### config.mk
export PLATFORM = ihp-sg13g2
export DESIGN_NAME = mux_striping_flat
export DESIGN_NICKNAME = d
export VERILOG_FILES = /design/src/rtl/mux_striping_pkg.sv /design/src/rtl/mux_striping_if.sv /design/src/rtl/mux_striping_lane_fifo.sv /design/src/rtl/mux_striping.sv /design/src/flat_wrapper.sv
export SDC_FILE = /design/constraint.sdc
export NUM_CORES = 1
export LEC_CHECK = 0
export ABC_CLOCK_PERIOD_IN_PS = 1770
export BUFFER_PORTS_ARGS = -buffer_cell sg13g2_buf_2
export CORE_MARGIN = 30
export CORE_UTILIZATION = 55
export DETAILED_ROUTE_END_ITERATION = 8
export PLACE_DENSITY = 0.74
export REMOVE_ABC_BUFFERS = 1
export SKIP_LAST_GASP = 1
export SYNTH_ARGS = -nofsm -noshare
export SYNTH_HDL_FRONTEND = slang
export SYNTH_SLANG_ARGS = --single-unit
### constraint.sdc
create_clock -name clk_f -period 1.77 [get_ports clk_f]
set_clock_uncertainty 0.2 [all_clocks]
set_input_delay 0.354 -clock clk_f [delete_from_list [all_inputs] [get_ports clk_f]]
set_output_delay 0.354 -clock clk_f [all_outputs]
set_load 0.03 [all_outputs]
### src/rtl/mux_striping_pkg.sv
// Shared definitions for the mux_striping unstriping receiver: default
// widths, the lane pointer encoding and the pointer-width helper.
package mux_striping_pkg;

    localparam int DEF_DATA_W     = 32;
    localparam int DEF_FIFO_DEPTH = 4;

    // Which lane the output pointer is waiting on next.
    typedef enum logic {
        LANE0 = 1'b0,
        LANE1 = 1'b1
    } lane_e;

    // Ceiling log2, used for FIFO pointer and occupancy widths.
    function automatic int clog2(input int value);
        int w;
        w = 0;
        while ((1 << w) < value) begin
            w++;
        end
        return w;
    endfunction

endpackage

### src/rtl/mux_striping_if.sv
// Lane inputs and reassembled output of mux_striping.
// err_overflow exists only when MUX_STRIPING_ERR_EN is defined.
interface mux_striping_if
    import mux_striping_pkg::*;
#(
    parameter int DATA_W = DEF_DATA_W
);
    logic [DATA_W-1:0] data_in0;
    logic              valid_in0;
    logic [DATA_W-1:0] data_in1;
    logic              valid_in1;
    logic [DATA_W-1:0] data_out;
    logic              valid_out;
`ifdef MUX_STRIPING_ERR_EN
    logic              err_overflow;

    modport master (
        output data_in0, valid_in0, data_in1, valid_in1,
        input  data_out, valid_out, err_overflow
    );

    modport slave (
        input  data_in0, valid_in0, data_in1, valid_in1,
        output data_out, valid_out, err_overflow
    );
`else
    modport master (
        output data_in0, valid_in0, data_in1, valid_in1,
        input  data_out, valid_out
    );

    modport slave (
        input  data_in0, valid_in0, data_in1, valid_in1,
        output data_out, valid_out
    );
`endif
endinterface

### src/rtl/mux_striping_lane_fifo.sv
// lane_fifo: per-lane elastic buffer absorbing inter-lane skew.
// Head word is presented combinationally on dout. A push into a full FIFO
// is dropped unless a pop happens on the same edge; the drop is flagged by
// a one-cycle overflow pulse.
module lane_fifo
    import mux_striping_pkg::*;
#(
    parameter int DATA_W     = DEF_DATA_W,
    parameter int FIFO_DEPTH = DEF_FIFO_DEPTH
) (
    input  logic              clk_f,
    input  logic              reset,
    input  logic              push,
    input  logic              pop,
    input  logic [DATA_W-1:0] din,
    output logic [DATA_W-1:0] dout,
    output logic              full,
    output logic              empty,
    output logic              overflow
);
    localparam int PTR_W = clog2(FIFO_DEPTH);
    localparam int CNT_W = PTR_W + 1;

    logic [DATA_W-1:0] mem [FIFO_DEPTH];
    logic [PTR_W-1:0]  wr_ptr;
    logic [PTR_W-1:0]  rd_ptr;
    logic [CNT_W-1:0]  count;
    logic              do_push;
    logic              do_pop;

    assign full     = (count == CNT_W'(FIFO_DEPTH));
    assign empty    = (count == '0);
    assign do_pop   = pop && !empty;
    // A simultaneous pop frees the slot, so a full FIFO still accepts.
    assign do_push  = push && (!full || do_pop);
    assign overflow = push && full && !do_pop;
    assign dout     = mem[rd_ptr];

    // Storage write; only pointers and count define which entries are live.
    // NOTE: the data array has no reset -- stale entries are never read
    // because empty gates every pop, and a reset on it would cost a mux per bit.
    always_ff @(posedge clk_f) begin
        if (do_push) begin
            mem[wr_ptr] <= din;
        end
    end

    // Pointer and occupancy bookkeeping; pointers wrap modulo FIFO_DEPTH.
    always_ff @(posedge clk_f or posedge reset) begin
        if (reset) begin
            wr_ptr <= '0;
            rd_ptr <= '0;
            count  <= '0;
        end else begin
            if (do_push) begin
                wr_ptr <= wr_ptr + PTR_W'(1);
            end
            if (do_pop) begin
                rd_ptr <= rd_ptr + PTR_W'(1);
            end
            count <= count + CNT_W'(do_push) - CNT_W'(do_pop);
        end
    end

endmodule

### src/rtl/mux_striping.sv
// mux_striping: rebuilds a single word stream from two striped lanes,
// strictly alternating lane 0, lane 1, lane 0, ... Each lane is buffered in
// a lane_fifo; this module holds only the lane pointer FSM and the
// registered output.
// Optional feature: define MUX_STRIPING_ERR_EN to add the sticky
// err_overflow flag, set on any dropped push on either lane.
module mux_striping
    import mux_striping_pkg::*;
#(
    parameter int DATA_W     = DEF_DATA_W,
    parameter int FIFO_DEPTH = DEF_FIFO_DEPTH
) (
    input  logic          clk_f,
    input  logic          reset,
    mux_striping_if.slave bus
);
    logic [DATA_W-1:0] dout0;
    logic [DATA_W-1:0] dout1;
    logic              full0;
    logic              full1;
    logic              empty0;
    logic              empty1;
    logic              ovf0;
    logic              ovf1;
    logic              pop0;
    logic              pop1;
    lane_e             state_q;
    lane_e             state_d;
    logic [DATA_W-1:0] data_q;
    logic              valid_q;

    lane_fifo #(.DATA_W(DATA_W), .FIFO_DEPTH(FIFO_DEPTH)) u_fifo0 (
        .clk_f    (clk_f),
        .reset    (reset),
        .push     (bus.valid_in0),
        .pop      (pop0),
        .din      (bus.data_in0),
        .dout     (dout0),
        .full     (full0),
        .empty    (empty0),
        .overflow (ovf0)
    );

    lane_fifo #(.DATA_W(DATA_W), .FIFO_DEPTH(FIFO_DEPTH)) u_fifo1 (
        .clk_f    (clk_f),
        .reset    (reset),
        .push     (bus.valid_in1),
        .pop      (pop1),
        .din      (bus.data_in1),
        .dout     (dout1),
        .full     (full1),
        .empty    (empty1),
        .overflow (ovf1)
    );

    // Lane pointer register.
    // NOTE: clocked blocks use <= so every register samples pre-edge values;
    // blocking = here would make results depend on process order.
    always_ff @(posedge clk_f or posedge reset) begin
        if (reset) begin
            state_q <= LANE0;
        end else begin
            state_q <= state_d;
        end
    end

    // Next lane and pop selection: pop the selected lane only when it has a word.
    // NOTE: every output gets a default first so no path leaves it unassigned,
    // which would otherwise infer a latch.
    always_comb begin
        state_d = state_q;
        pop0    = 1'b0;
        pop1    = 1'b0;
        case (state_q)
            LANE0: begin
                if (!empty0) begin
                    pop0    = 1'b1;
                    state_d = LANE1;
                end
            end
            LANE1: begin
                if (!empty1) begin
                    pop1    = 1'b1;
                    state_d = LANE0;
                end
            end
        endcase
    end

    // Output register: capture the popped head, otherwise drive zero.
    always_ff @(posedge clk_f or posedge reset) begin
        if (reset) begin
            data_q  <= '0;
            valid_q <= 1'b0;
        end else if (pop0) begin
            data_q  <= dout0;
            valid_q <= 1'b1;
        end else if (pop1) begin
            data_q  <= dout1;
            valid_q <= 1'b1;
        end else begin
            data_q  <= '0;
            valid_q <= 1'b0;
        end
    end

    assign bus.data_out  = data_q;
    assign bus.valid_out = valid_q;

`ifdef MUX_STRIPING_ERR_EN
    logic err_q;
    logic full_unused;

    // Sticky overflow flag: any dropped push on either lane, cleared only by reset.
    always_ff @(posedge clk_f or posedge reset) begin
        if (reset) begin
            err_q <= 1'b0;
        end else if (ovf0 || ovf1) begin
            err_q <= 1'b1;
        end
    end

    assign bus.err_overflow = err_q;
    assign full_unused      = full0 | full1;
`else
    logic ovf_unused;

    // Without the error feature, drops are silent; the pulses go nowhere.
    assign ovf_unused = ovf0 | ovf1 | full0 | full1;
`endif

endmodule

### src/flat_wrapper.sv
// flat-port wrapper written by rule: the top's interface ports become plain ports
module mux_striping_flat import mux_striping_pkg::*;
#(
    parameter int DATA_W     = DEF_DATA_W,
    parameter int FIFO_DEPTH = DEF_FIFO_DEPTH
)
  (clk_f, reset, bus_data_in0, bus_valid_in0, bus_data_in1, bus_valid_in1, bus_data_out, bus_valid_out);
  mux_striping_if #(.DATA_W(DATA_W)) bus_i ();
  input  logic clk_f;
  input  logic reset;
  input wire logic [$bits(bus_i.data_in0)-1:0] bus_data_in0;
  input wire logic [$bits(bus_i.valid_in0)-1:0] bus_valid_in0;
  input wire logic [$bits(bus_i.data_in1)-1:0] bus_data_in1;
  input wire logic [$bits(bus_i.valid_in1)-1:0] bus_valid_in1;
  output wire logic [$bits(bus_i.data_out)-1:0] bus_data_out;
  output wire logic [$bits(bus_i.valid_out)-1:0] bus_valid_out;
  assign bus_i.data_in0 = bus_data_in0;
  assign bus_i.valid_in0 = bus_valid_in0;
  assign bus_i.data_in1 = bus_data_in1;
  assign bus_i.valid_in1 = bus_valid_in1;
  assign bus_data_out = bus_i.data_out;
  assign bus_valid_out = bus_i.valid_out;
  mux_striping #(.DATA_W(DATA_W), .FIFO_DEPTH(FIFO_DEPTH)) u_core (.clk_f(clk_f), .reset(reset), .bus(bus_i));
endmodule
==> run summary <==
status: finished clean
Final WS setup: 0.175 ns
main area contributors after synthesis: dfrbpq_1, mux2_1, mux4_1
Clock Latency Late Sink: 0.30 ns
n_taps: 0
drt first-iter violations: 317
root buffer cell: buf_8
# setup viols final: 0
pin count of the biggest net entering global routing: 9
Synth cell types: 27
CP max FO: 8
WS Path Type: reg -> reg
worst reg2reg endpoint: u_core.u_fifo1.mem[1][29]
Post-Layout Cell Count: 1268
max-cap violations: 0
syn avg cell area: 29.1 µm²
Worst setup endpoint: u_core.u_fifo1.mem[1][29]
postcts setup bufs: 0
synth-to-layout area growth: 20.2%
DRC viols: 0
vias in the first global route: 8296
Fin. Hold Viols: 0
Worst EP arrival: 1.58 ns
RSZ-0062 raised after global routing: no
max-fanout violation count: 0
routed vias/inst: 5.78
global-route wire length before repair: 61400 µm
HP Class: in -> reg
Slew headroom: 87.3%
pre-CTS WS: 0.0747 ns
Cell Area, Synth: 24200 µm²
HPWL after detailed placement: 30600 µm
Post-Route WL: 40600 µm
num ports: 101
cts hold-fix bufs: 0
DRT antenna net count: 0
Synth Instances: 831
Die Wd: 270 µm
DIE AREA: 72800 µm²
Final Max Tran Viols: 0
PwrDens: 975 nW/µm²
routed via count: 7328
r2r setup slk: 0.17 ns
endpoint type of the worst setup path: register
most common cell in the synthesized netlist: dfrbpq_1
crit path launch type: register
TritonCTS sink count: 304
Synth area leader: dfrbpq_1
Design Area, Final: 29100 µm²
TNS Setup: 0 ns
Commonest cells post-synth: dfrbpq_1, mux2_1, mux4_1, inv_1, a22oi_1
Pwr Total: 28.4 mW
Peak VDD IR: 16500 µV
Synth top area share: 61.5%
Synth Flop Type: dfrbpq_1
total inserted antenna cells: 0
Resized Gates After CTS: 0
Tmin final: 1.60 ns
Reg2Reg Depth: 7
die height: 270 µm
core box area: 43500 µm²
register area share after synthesis: 61.5%
R2R Path Start: u_core.state_q
fraction of layout cells with a size suffix above 1: 16.5%
Tcrit/Tclk final: 90.1%
Final #Nets: 1336
Tightest Pin Transition: 0.318 ns
Row Count: 55
final core occ: 66.9%
drt wl/cell: 32.0 µm
Pleak: 1140 nW
Synth warnings: 1
DRT Pass-1 Iters: 4
worst path required time: 1.75 ns
gpl congestion: 0.504
initial antenna violation count: 0
H-Tree Depth: 3
Total Routing Usage GR: 7.29%
Max Freq: 0.627 GHz
Initial Utilization: 55.6%
clock-pin transition on the worst setup and hold timing paths: 0.03 ns
dpl cells: 1216
GR Overflow Total: 0
launching element of the worst setup path: u_core.state_q
clock tree from TritonCTS: built
#FFs+latches synth: 304
worst hold slack: 0.0659 ns
placed cell areas: 27100 µm²
Num CTS Buffers: 47
buffer depth of the longest clock path: 3
I/O Buffers: 100
## kinds of logic after synthesis
kind of cell           Yosys count  share of synthesized area, %
buffers and inverters          104                          4.81
AO/OA/AOI/OAI                   51                          2.19
other                            1                        0.0300
AND/OR/NAND/NOR                 44                          1.75
XOR/XNOR                         7                         0.420
flip-flops                     304                          61.5
multiplexers                   320                          29.3
## placed cells by master (no fill, tap or decap), drive strengths merged, types with 4 or more instances in the layout
cell,count
a21oi,5
a22oi,34
buf,245
dfrbpq,304
inv,41
mux2,256
mux4,64
nand2,5
nand2b,6
nand3,4
nor2,8
nor3,11
o21ai,10
tiehi,256
xnor2,4
## metal layers
| metal | track usage (%) | share of wire (%) | routed length, µm |
|---|---|---|---|
| Metal4 | 0 | 0.47 | 192 |
| Metal2 | 17.5 | 54 | 21800 |
| Metal3 | 12.2 | 46 | 18600 |
| Metal5 | 0 | 0 | 0 |
## critical path, stage by stage, from the launching register on
cell	delay, ns
dfrbpq_1	0.18
buf_1	0.13
nor2_1	0.06
a21o_1	0.21
nor3_1	0.17
buf_4	0.19
buf_1	0.15
mux2_1	0.18
## layout make-up
| cell class | instances | area, µm² |
|---|---|---|
| Tie cell | 256 | 1860 |
| Inverter | 41 | 223 |
| Fill cell | 1825 | 14400 |
| Clock buffer | 49 | 2030 |
| Timing Repair Buffer | 196 | 1960 |
| Multi-Input combinational cell | 422 | 8140 |
| Sequential cell | 304 | 14900 |
## worst min-delay path by stage
stage / startpoint / endpoint / slack (ns) / cells past startpoint
final: bus_data_in0[24] / u_core.u_fifo0.mem[3][24] / 0.07 / 2
after global routing: bus_data_in0[30] / u_core.u_fifo0.mem[3][30] / 0.03 / 2
after CTS: bus_data_in0[24] / u_core.u_fifo0.mem[1][24] / 0.03 / 2
after detailed placement: u_core.u_fifo0.wr_ptr[0] / u_core.u_fifo0.wr_ptr[0] / 0.11 / 1
after global placement: u_core.u_fifo1.wr_ptr[0] / u_core.u_fifo1.wr_ptr[0] / 0.1 / 1
after floorplan: u_core.u_fifo0.wr_ptr[0] / u_core.u_fifo0.wr_ptr[0] / 0.08 / 1
## registers in the layout, indices dropped and copies added (netlist names)
signal and cells:
u_core.u_fifo1.count 3, u_core.u_fifo1.mem 128, u_core.bus.valid_out 1, u_core.u_fifo0.mem 128, u_core.state_q 1, u_core.u_fifo0.count 3, u_core.bus.data_out 32, u_core.u_fifo1.rd_ptr 2
u_core.u_fifo0.rd_ptr 2, u_core.u_fifo1.wr_ptr 2, u_core.u_fifo0.wr_ptr 2
## report_power, final
part	switching [mW]	total (mW)	internal, mW
registers	1.18	15.2	14.1
logic	3.02	7.59	4.56
clock network	1.91	5.55	3.64
(Power assumes the default switching activity.)
